## src/rtl/addsub_pipe_if.sv

```systemverilog
// Operand/result stream bundle for addsub_pipe: producer-side handshake and
// operands, consumer-side handshake and flagged result.
interface addsub_pipe_if #(
    parameter int WIDTH = 64
);
    logic             in_valid;
    logic             in_ready;
    logic [WIDTH-1:0] op1;
    logic [WIDTH-1:0] op2;
    logic             carry_in;
    logic             sub;
    logic             out_valid;
    logic             out_ready;
    logic [WIDTH-1:0] result;
    logic             carry_out;
    logic             overflow;
    logic             zero;

    modport master (
        output in_valid, op1, op2, carry_in, sub, out_ready,
        input  in_ready, out_valid, result, carry_out, overflow, zero
    );

    modport slave (
        input  in_valid, op1, op2, carry_in, sub, out_ready,
        output in_ready, out_valid, result, carry_out, overflow, zero
    );
endinterface

```

## src/rtl/addsub_pipe.sv

```systemverilog
// Pipelined adder/subtractor: the carry chain is cut into STAGES chunks, one
// register stage per chunk, with a valid/ready handshake on both sides.
module addsub_pipe #(
    parameter int WIDTH  = 64,
    parameter int STAGES = 4
) (
    input logic          clk,
    input logic          rst,
    addsub_pipe_if.slave bus
);
    localparam int CHUNK = WIDTH / STAGES;
    localparam int LAST  = STAGES - 1;

    logic [STAGES-1:0] v_q;
    logic [STAGES-1:0] c_q;
    logic [WIDTH-1:0]  a_q [STAGES];
    logic [WIDTH-1:0]  b_q [STAGES];
    logic [WIDTH-1:0]  r_q [STAGES];
    logic              ovf_q;
    logic              zero_q;

    logic [STAGES-1:0] ld;
    logic [STAGES-1:0] v_src;
    logic [STAGES-1:0] c_src;
    logic [STAGES-1:0] c_nxt;
    logic [WIDTH-1:0]  a_src [STAGES];
    logic [WIDTH-1:0]  b_src [STAGES];
    logic [WIDTH-1:0]  r_src [STAGES];
    logic [WIDTH-1:0]  r_nxt [STAGES];
    logic [CHUNK:0]    sum;
    logic              msb_cin;

    always_comb begin
        v_src   = '0;
        c_src   = '0;
        c_nxt   = '0;
        a_src   = '{default: '0};
        b_src   = '{default: '0};
        r_src   = '{default: '0};
        r_nxt   = '{default: '0};
        sum     = '0;
        ld      = '0;

        // Subtraction is op1 + ~op2 + ~borrow, so every stage is a plain adder.
        a_src[0] = bus.op1;
        b_src[0] = bus.sub ? ~bus.op2 : bus.op2;
        r_src[0] = '0;
        c_src[0] = bus.sub ^ bus.carry_in;
        v_src[0] = bus.in_valid;
        for (int unsigned s = 1; s < STAGES; s++) begin
            a_src[s] = a_q[s-1];
            b_src[s] = b_q[s-1];
            r_src[s] = r_q[s-1];
            c_src[s] = c_q[s-1];
            v_src[s] = v_q[s-1];
        end

        for (int unsigned s = 0; s < STAGES; s++) begin
            sum = {1'b0, a_src[s][s*CHUNK +: CHUNK]}
                + {1'b0, b_src[s][s*CHUNK +: CHUNK]}
                + {{CHUNK{1'b0}}, c_src[s]};
            r_nxt[s]                  = r_src[s];
            r_nxt[s][s*CHUNK +: CHUNK] = sum[CHUNK-1:0];
            c_nxt[s]                  = sum[CHUNK];
        end

        // Carry into the MSB recovered from the MSB sum bit and its operands.
        msb_cin = r_nxt[LAST][WIDTH-1] ^ a_src[LAST][WIDTH-1] ^ b_src[LAST][WIDTH-1];

        ld[LAST] = !v_q[LAST] || bus.out_ready;
        for (int unsigned s = LAST; s > 0; s--) begin
            ld[s-1] = !v_q[s-1] || ld[s];
        end
    end

    always_ff @(posedge clk) begin
        if (rst) begin
            v_q    <= '0;
            c_q    <= '0;
            ovf_q  <= 1'b0;
            zero_q <= 1'b0;
            for (int unsigned s = 0; s < STAGES; s++) begin
                a_q[s] <= '0;
                b_q[s] <= '0;
                r_q[s] <= '0;
            end
        end else begin
            for (int unsigned s = 0; s < STAGES; s++) begin
                if (ld[s]) begin
                    v_q[s] <= v_src[s];
                    // Payload only moves with a real beat so idle outputs hold.
                    if (v_src[s]) begin
                        a_q[s] <= a_src[s];
                        b_q[s] <= b_src[s];
                        r_q[s] <= r_nxt[s];
                        c_q[s] <= c_nxt[s];
                    end
                end
            end
            if (ld[LAST] && v_src[LAST]) begin
                ovf_q  <= msb_cin ^ c_nxt[LAST];
                zero_q <= (r_nxt[LAST] == '0);
            end
        end
    end

    assign bus.in_ready  = ld[0];
    assign bus.out_valid = v_q[LAST];
    assign bus.result    = r_q[LAST];
    assign bus.carry_out = c_q[LAST];
    assign bus.overflow  = ovf_q;
    assign bus.zero      = zero_q;
endmodule

```

## src/flat_wrapper.sv

```systemverilog
// flat-port wrapper written by rule: the top's interface ports become plain ports
module addsub_pipe_flat 
#(
    parameter int WIDTH  = 64,
    parameter int STAGES = 4
)
  (clk, rst, bus_in_valid, bus_op1, bus_op2, bus_carry_in, bus_sub, bus_out_ready, bus_in_ready, bus_out_valid, bus_result, bus_carry_out, bus_overflow, bus_zero);
  addsub_pipe_if #(.WIDTH(WIDTH)) bus_i ();
  input logic clk;
  input logic rst;
  input wire logic [$bits(bus_i.in_valid)-1:0] bus_in_valid;
  input wire logic [$bits(bus_i.op1)-1:0] bus_op1;
  input wire logic [$bits(bus_i.op2)-1:0] bus_op2;
  input wire logic [$bits(bus_i.carry_in)-1:0] bus_carry_in;
  input wire logic [$bits(bus_i.sub)-1:0] bus_sub;
  input wire logic [$bits(bus_i.out_ready)-1:0] bus_out_ready;
  output wire logic [$bits(bus_i.in_ready)-1:0] bus_in_ready;
  output wire logic [$bits(bus_i.out_valid)-1:0] bus_out_valid;
  output wire logic [$bits(bus_i.result)-1:0] bus_result;
  output wire logic [$bits(bus_i.carry_out)-1:0] bus_carry_out;
  output wire logic [$bits(bus_i.overflow)-1:0] bus_overflow;
  output wire logic [$bits(bus_i.zero)-1:0] bus_zero;
  assign bus_i.in_valid = bus_in_valid;
  assign bus_i.op1 = bus_op1;
  assign bus_i.op2 = bus_op2;
  assign bus_i.carry_in = bus_carry_in;
  assign bus_i.sub = bus_sub;
  assign bus_i.out_ready = bus_out_ready;
  assign bus_in_ready = bus_i.in_ready;
  assign bus_out_valid = bus_i.out_valid;
  assign bus_result = bus_i.result;
  assign bus_carry_out = bus_i.carry_out;
  assign bus_overflow = bus_i.overflow;
  assign bus_zero = bus_i.zero;
  addsub_pipe #(.WIDTH(WIDTH), .STAGES(STAGES)) u_core (.clk(clk), .rst(rst), .bus(bus_i));
endmodule
```

## config.mk

```make
export PLATFORM = asap7
export DESIGN_NAME = addsub_pipe_flat
export DESIGN_NICKNAME = d
export VERILOG_FILES = /design/src/rtl/addsub_pipe_if.sv /design/src/rtl/addsub_pipe.sv /design/src/flat_wrapper.sv
export SDC_FILE = /design/constraint.sdc
export NUM_CORES = 1
export LEC_CHECK = 0
export BUFFER_PORTS_ARGS = -buffer_cell BUFx2_ASAP7_75t_R
export CAP_MARGIN = 5
export CORE_UTILIZATION = 30
export CORNER = TC
export CTS_CLUSTER_DIAMETER = 30
export DETAILED_ROUTE_END_ITERATION = 8
export HOLD_SLACK_MARGIN = 3.0
export SLEW_MARGIN = 20
export SYNTH_ARGS = -nofsm -noshare
export SYNTH_HDL_FRONTEND = slang
export SYNTH_SLANG_ARGS = --single-unit
```

## constraint.sdc

```tcl
# times in ps, capacitances in fF
create_clock -name clk -period 720 [get_ports clk]
set_clock_uncertainty 10 [all_clocks]
set_input_delay 36 -clock clk [delete_from_list [all_inputs] [get_ports clk]]
set_output_delay 36 -clock clk [all_outputs]
set_load 2 [all_outputs]
```

==> impl_metrics.yaml, run 1 <==
drt:
  drt_iter0_drc: 333
  m2Wirelength_mm: 2.21
  vias_per_cell: 6.87
  wl_m4_um: 327
  vias: 15661
  drt-total-wl_mm: 5.15
  wl_m3_mm: 2.45
  drc: 0
  wl_per_cell_um: 2.26
  ant_nets: 0
  drtPass1Iterations: 4
pwr:
  pwr-share-seq: 0.491
  pwr-share-clk: 0.353
  p_sw_frac: 0.251
  p_sw_uw: 332
  power.leakage_uw: 0.249
  internal-power_uw: 992
  power.density_mw_per_mm2: 4550
  peakVddDrop_mv: 2.04
  combPwrFrac: 0.156
synth:
  synth_xor_area_frac: 0.121
  synth_seq_area_share: 0.443
  syn_inst: 1511
  synth-simple-area-share: 0.0642
  synth-compound-area-share: 0.278
  yosys.area_share.adder: 0.0334
  ys_types: 35
  syn_nets: 1653
  synth_comb_area_leader: "compound AO/OA/AOI/OAI gates"
  syn_area_per_cell_um2: 0.158
  ys_seq_elements: 362
  synth_warnings: 1
  netlist_area_um2: 238
final_layout:
  final_core_util: 0.368
  n_antenna_cell: 0
  drive_gt1_frac: 0.471
  n_fill_cell: 3578
  regArea_um2: 106
  final_net_count: 2146
  multi_input_area_um2: 119
  final_area_um2: 291
  synthToLayoutAreaGrowth_pct: 22.2
place:
  post-place-ws_ps: 172
  gp_congestion: 0.561
  placed_cell_area_um2: 255
  dpl.hpwl_mm: 3.85
  io_buffers: 202
clock_tree:
  clock_path_buffers: 3
  clock-sinks: 362
  ctsResizeCount: 0
  clkLatencyLatePin_ps: 91
  cts.hold.buffers_added: 343
  cts_tree: "done"
  clock-root-buffer: "BUFx8"
  h-tree-depth: 1
  clk_pin_slew_ps: 17
  cts_inserted_buffers: 21
  cts_setup_buffers: 0
sta:
  fin_tns_setup_ps: 0
  hold_ws_ps: 6.83
  rsz0062_at_grt: "no"
  period_minus_slack_ps: 472
  setup_ws_ps: 248
  hold_viol: 0
  tightestPinTransition_ps: 215
  max_slew_margin: 0.328
  period_share: 0.655
  drv_slew: 0
  finalSetupViolCount: 0
  fmax_mhz: 2120
setup_path:
  r2r_slack_ps: 248
  r2r-end: "u_core.bus.zero"
  rr_startpoint: "u_core.a_q[0][176]"
  crit_arrival_ps: 539
  crit_type: "flip-flop to flip-flop"
  start_kind: "flip-flop"
  worstPathRequired_ps: 787
  path_max_fanout: 2
  worst_setup_path_end_kind: "flip-flop"
  reg2reg_depth: 11
status:
  status: "finished clean"
floorplanning:
  fp-row-count: 104
  io_pins: 203
  dieArea_um2: 911
  die_w_um: 30.2
  core_area_um2: 790
  chipHeight_um: 30.2
  start_util: 0.301
grt:
  grt_max_degree: 82
  grt_pass1_vias: 14967
  grt_pass1_wl_mm: 7.92
  overflow: 0
  grt.total_usage: 0.0673
worst_hold_path:
  min_to: "u_core.r_q[0][0]"
  whs_path_depth: 4
  hp-class: "input port to flip-flop"
  min_from: "bus_carry_in"
run:
  maxCapViolations: 0
## power groups by stage
stage / Clock (uW) / Combinational (uW) / Sequential [uW]
finish: 467 / 206 / 650
global route: 489 / 216 / 650
CTS: 473 / 205 / 651
detailed placement: 0 / 168 / 671
global placement: 0 / 167 / 671
floorplan: 0 / 142 / 667
## cells in the mapped netlist
cell / count / area, um2
AND2x2: 26 / 2.27
NAND2x1: 28 / 2.45
AOI211x1: 4 / 0.700
AO32x1: 1 / 0.117
AND3x1: 10 / 0.875
OA21x2: 28 / 2.86
AND5x1: 9 / 1.05
AO21x1: 40 / 3.50
OR2x2: 35 / 3.06
XOR2x2: 47 / 7.54
INVx1: 168 / 7.35
NOR2x1: 11 / 0.962
BUFx3: 1 / 0.0875
FAx1: 8 / 1.63
AOI22x1: 1 / 0.146
AOI21x1: 8 / 0.933
OAI21x1: 8 / 0.933
NAND3x1: 4 / 0.642
OAI22x1: 300 / 43.7
AO221x1: 9 / 1.31
AO22x1: 55 / 7.22
OR4x1: 8 / 0.816
MAJx3: 1 / 0.146
XNOR2x2: 129 / 20.7
OA22x2: 8 / 1.17
MAJx2: 47 / 6.17
AND4x1: 14 / 1.43
NOR3x1: 2 / 0.321
OA211x2: 22 / 2.57
AO31x2: 2 / 0.467
DFFHQNx1: 362 / 106
XNOR2x1: 4 / 0.700
BUFx2: 92 / 6.71
OA31x2: 3 / 0.656
OR3x1: 16 / 1.40
## through the flow
stage	total power [uW]	cells
6_report	1320	2279
4_1_cts	1330	2275
3_3_place_gp	838	1895
3_5_place_dp	840	1895
2_1_floorplan	808	1511
5_1_grt	1360	2279
## kinds of logic after synthesis
logic type               after synthesis
AO/OA/AOI/OAI                        489
XOR/XNOR                             180
adder cells (fa/ha/maj)               56
buffers and inverters                261
flip-flops                           362
AND/OR/NAND/NOR                      163
## flip-flops by register name, indices dropped and copies added (netlist names)
name and flops:
u_core.b_q 96, u_core.r_q 160, u_core.bus.zero 1, u_core.bus.overflow 1, u_core.v_q 4, u_core.c_q 4, u_core.a_q 96
## per-layer routing
metal  part of all wire  vias up  GRT usage
M7                    0        -          0
M6                    0        0          0
M5                0.031        0     0.0146
M4                0.064      149     0.0145
M3                 0.48      580      0.136
M2                 0.43     8628      0.162
M1                    -     6304          -
## final cells by class
cell class,instances,share of cell area
Timing Repair Buffer,563,0.146
Multi-Input combinational cell,888,0.407
Inverter,168,0.0252
Clock buffer,31,0.0291
Clock inverter,6,0.00351
Tap cell,261,0.0261
Sequential cell,362,0.363
## layout by cell type (no fill, tap or decap), types with 10 or more instances in the layout
cell and count:
BUFx16f 18, NOR2x1 11, BUFx2 546, AND4x1 14, INVx1 168, OR3x1 16
OA21x2 28, NAND2x1 28, OA211x2 22, DFFHQNx1 362, AND2x2 26, AND3x1 10
OAI22x1 300, MAJx2 47, OR2x2 35, AO21x1 37, AO22x1 55, XOR2x2 47
XNOR2x2 129
## worst max-delay path by stage
stage                            start           endpoint  slack (ps)  cells past startpoint
detailed placement             bus_sub      u_core.c_q[0]         172                     12
finish              u_core.a_q[0][176]    u_core.bus.zero         248                     11
global placement               bus_sub      u_core.c_q[0]         182                     12
global route        u_core.a_q[0][176]    u_core.bus.zero         231                     11
floorplan                      bus_sub  u_core.r_q[0][12]         189                     14
CTS                 u_core.a_q[0][176]    u_core.bus.zero         245                     11
## worst max-delay path, stage by stage, from the launching register on
cell and delay [ps]:
DFFHQNx1 58, INVx1 18, FAx1 33, INVx1 20, FAx1 64, AND4x1 37, AND5x1 42, AND5x1 42
AND5x1 46, AND4x1 32, AND4x1 33, AO31x2 22
Power figures use the tool's default switching activity.
==> run 2, diff against run 1 <==
--- a/config.mk
+++ b/config.mk
@@ -5,6 +5,7 @@
 export SDC_FILE = /design/constraint.sdc
 export NUM_CORES = 1
 export LEC_CHECK = 0
+export ABC_AREA = 1
 export BUFFER_PORTS_ARGS = -buffer_cell BUFx2_ASAP7_75t_R
 export CAP_MARGIN = 5
 export CORE_UTILIZATION = 30
==> constraint.sdc (replaced) <==
# times in ps, capacitances in fF
create_clock -name clk -period 400 [get_ports clk]
set_clock_uncertainty 10 [all_clocks]
set_input_delay 20 -clock clk [delete_from_list [all_inputs] [get_ports clk]]
set_output_delay 20 -clock clk [all_outputs]
set_load 2 [all_outputs]
==> impl_metrics.yaml, run 2 <==
status:
  status: "finished clean"
grt:
  overflow: 0
  grt_pass1_wl_mm: 8.41
  grt_pass1_vias: 16159
  grt_max_degree: 83
  grt.total_usage: 0.0711
synth:
  syn_nets: 1821
  syn_area_per_cell_um2: 0.143
  ys_seq_elements: 362
  synth_top_area_frac: 0.440
  synth_seq_area_share: 0.440
  syn_inst: 1679
  synth_ff_type: "DFFHQNx1"
  ys_types: 31
  synthArstFlopShare: 0
  synth.most_common_cell: "DFFHQNx1"
  synth_area_leaders: "DFFHQNx1 (44%), AO22x1 (12%), OAI22x1 (7.7%), XOR2x2 (7.7%), INVx1 (5.8%)"
  netlist_area_um2: 240
  synth_common_cells: "DFFHQNx1 (362), INVx1 (320), AO22x1 (219), OAI22x1 (127), XOR2x2 (115)"
  synth_warnings: 1
  synth_largest_area_cell: "DFFHQNx1"
final_layout:
  final_net_count: 2444
  layout_commonest_cell: "BUFx2"
  largest_reg_flops: 160
  n_fill_cell: 3684
  n_antenna_cell: 0
  fin_cells: 2576
  synthToLayoutAreaGrowth_pct: 25.6
  drive_gt1_frac: 0.424
  regMostFlops: "u_core.r_q"
  largestRegisters: "u_core.r_q: 160 flops, u_core.a_q: 96 flops, u_core.b_q: 96 flops"
  most-common-layout-cells: "BUFx2 (647), DFFHQNx1 (362), INVx1 (312)"
sta:
  finalSetupViolCount: 0
  setup_ws_ps: 23.0
  rsz0062_at_grt: "no"
  fmax_mhz: 2650
  drv_slew: 0
  period_share: 0.943
  fin_tns_setup_ps: 0
  hold_viol: 0
  max_slew_margin: 0.444
  tightestPinTransition_ps: 178
  period_minus_slack_ps: 377
drt:
  wl_per_cell_um: 2.13
  ant_nets: 0
  drc: 0
  vias_per_cell: 6.48
  drtPass1Iterations: 4
  drt-total-wl_mm: 5.50
  drt_iter0_drc: 231
  vias: 16697
worst_hold_path:
  hp-class: "input port to flip-flop"
  min_to: "u_core.b_q[0][63]"
  min_from: "bus_sub"
  whs_path_depth: 5
clock_tree:
  ctsResizeCount: 0
  cts_inserted_buffers: 21
  clk_pin_slew_ps: 21
  clkLatencyLatePin_ps: 96
  cts_tree: "done"
  clock_path_buffers: 3
  h-tree-depth: 1
  clock-root-buffer: "BUFx8"
  clock-sinks: 362
pwr:
  power.total_uw: 2350
  power.leakage_uw: 0.262
  power.density_mw_per_mm2: 7820
  peakVddDrop_mv: 3.28
place:
  gp_congestion: 0.535
  io_buffers: 202
  post-place-cells: 2092
  post-place-ws_ps: 1.85
  dpl.hpwl_mm: 3.87
setup_path:
  crit_arrival_ps: 441
  crit_type: "flip-flop to flip-flop"
  worst_path_max_delay_cell: "DFFHQNx1"
  crit_buf_inv: 3
  cp_common_cell: "INVx1"
  cpPeakStageDelay_ps: 55
  start_kind: "flip-flop"
  r2r_slack_ps: 23
  path_max_fanout: 3
  worstPathRequired_ps: 464
  critPathTopFamily: "simple AND/OR/NAND/NOR gates"
  reg2reg_depth: 12
  rr_startpoint: "u_core.c_q[2]"
  r2r-end: "u_core.r_q[0][254]"
  path_cells: "INVx1, FAx1, INVx1, FAx1, INVx1, NAND3x1, NAND2x1, NAND3x1, NAND2x1, AO21x1, XOR2x2, AO22x1"
  worst_setup_path_end_kind: "flip-flop"
floorplanning:
  io_pins: 203
  core_area_um2: 792
  start_util: 0.303
  fp-row-count: 104
  dieArea_um2: 916
  chipHeight_um: 30.3
  die_w_um: 30.3
run:
  maxCapViolations: 0
==> run 2: cell count changes after synthesis, moves of 28 or more <==
cell,before,now
XNOR2x2,129,45
INVx1,168,320
AO22x1,55,219
OR2x2,35,0
MAJx2,47,5
XOR2x2,47,115
OAI22x1,300,127
OAI21x1,8,36
AOI21x1,8,43
NOR2x1,11,75
NAND2x1,28,59
AND2x2,26,74
==> run 2: per-stage QoR <==
step / util / area, um2 / hold slack [ps]
global route: 0.380 / 301 / 3.46
finish: 0.380 / 301 / 6.47
floorplan: - / 240 / 19.1
global placement: 0.328 / 259 / 35.6
detailed placement: 0.328 / 259 / 35.8
CTS: 0.378 / 299 / -11.5
==> run 2: report_power, final <==
part,switching (uW),internal [uW],leakage [uW]
registers,27.1,1130,0.0801
logic,169,210,0.168
clock network,377,445,0.0134
total,573,1780,0.262
==> run 2: cells by family (layout without fill, tap and decap cells) <==
logic type	Yosys count	in the layout	synth area share
AO/OA/AOI/OAI	505	505	0.268
AND/OR/NAND/NOR	237	237	0.0907
buffers and inverters	400	1036	0.0832
XOR/XNOR	162	162	0.109
adder cells (fa/ha/maj)	13	13	0.00955
flip-flops	362	362	0.440
==> run 2: how the worst max path moves through the flow <==
stage,cells after the start,endpoint,from
after floorplan,12,u_core.r_q[0][14],bus_sub
after global placement,12,u_core.r_q[0][254],u_core.c_q[2]
after detailed placement,12,u_core.r_q[0][254],u_core.c_q[2]
after CTS,12,u_core.r_q[0][254],u_core.c_q[2]
after global routing,12,u_core.r_q[0][254],u_core.c_q[2]
final,12,u_core.r_q[0][254],u_core.c_q[2]
==> run 2: layer usage <==
metal	wire length (um)	share of wire	vias up	GRT usage
M1	-	-	6783	-
M2	2350	0.43	9125	0.165
M3	2680	0.49	626	0.150
M4	313	0.057	163	0.0146
M5	152	0.028	0	0.0145
M6	0	0	0	0
M7	0	0	-	0
==> run 2: area by class of cell <==
type	instances	area, um2	area share
Clock buffer	33	8.46	0.0281
Clock inverter	3	0.554	0.00184
Inverter	322	14.2	0.0473
Multi-Input combinational cell	917	114	0.379
Sequential cell	362	106	0.351
Tap cell	261	7.61	0.0253
Timing Repair Buffer	678	50.5	0.168
==> run 2: worst register-to-register path, stage delays in order, from the launching register on <==
cell      delay, ps
DFFHQNx1         55
INVx1            15
FAx1             29
INVx1            25
FAx1             32
INVx1            27
NAND3x1          23
NAND2x1          18
NAND3x1          28
NAND2x1          17
AO21x1           26
XOR2x2           35
AO22x1           23
==> run 2: timing repair <==
action,CTS,global route
setup endpoints to repair,0,3
hold buffers,426,18
endpoints found under the hold margin,138,18
setup buffers,0,4
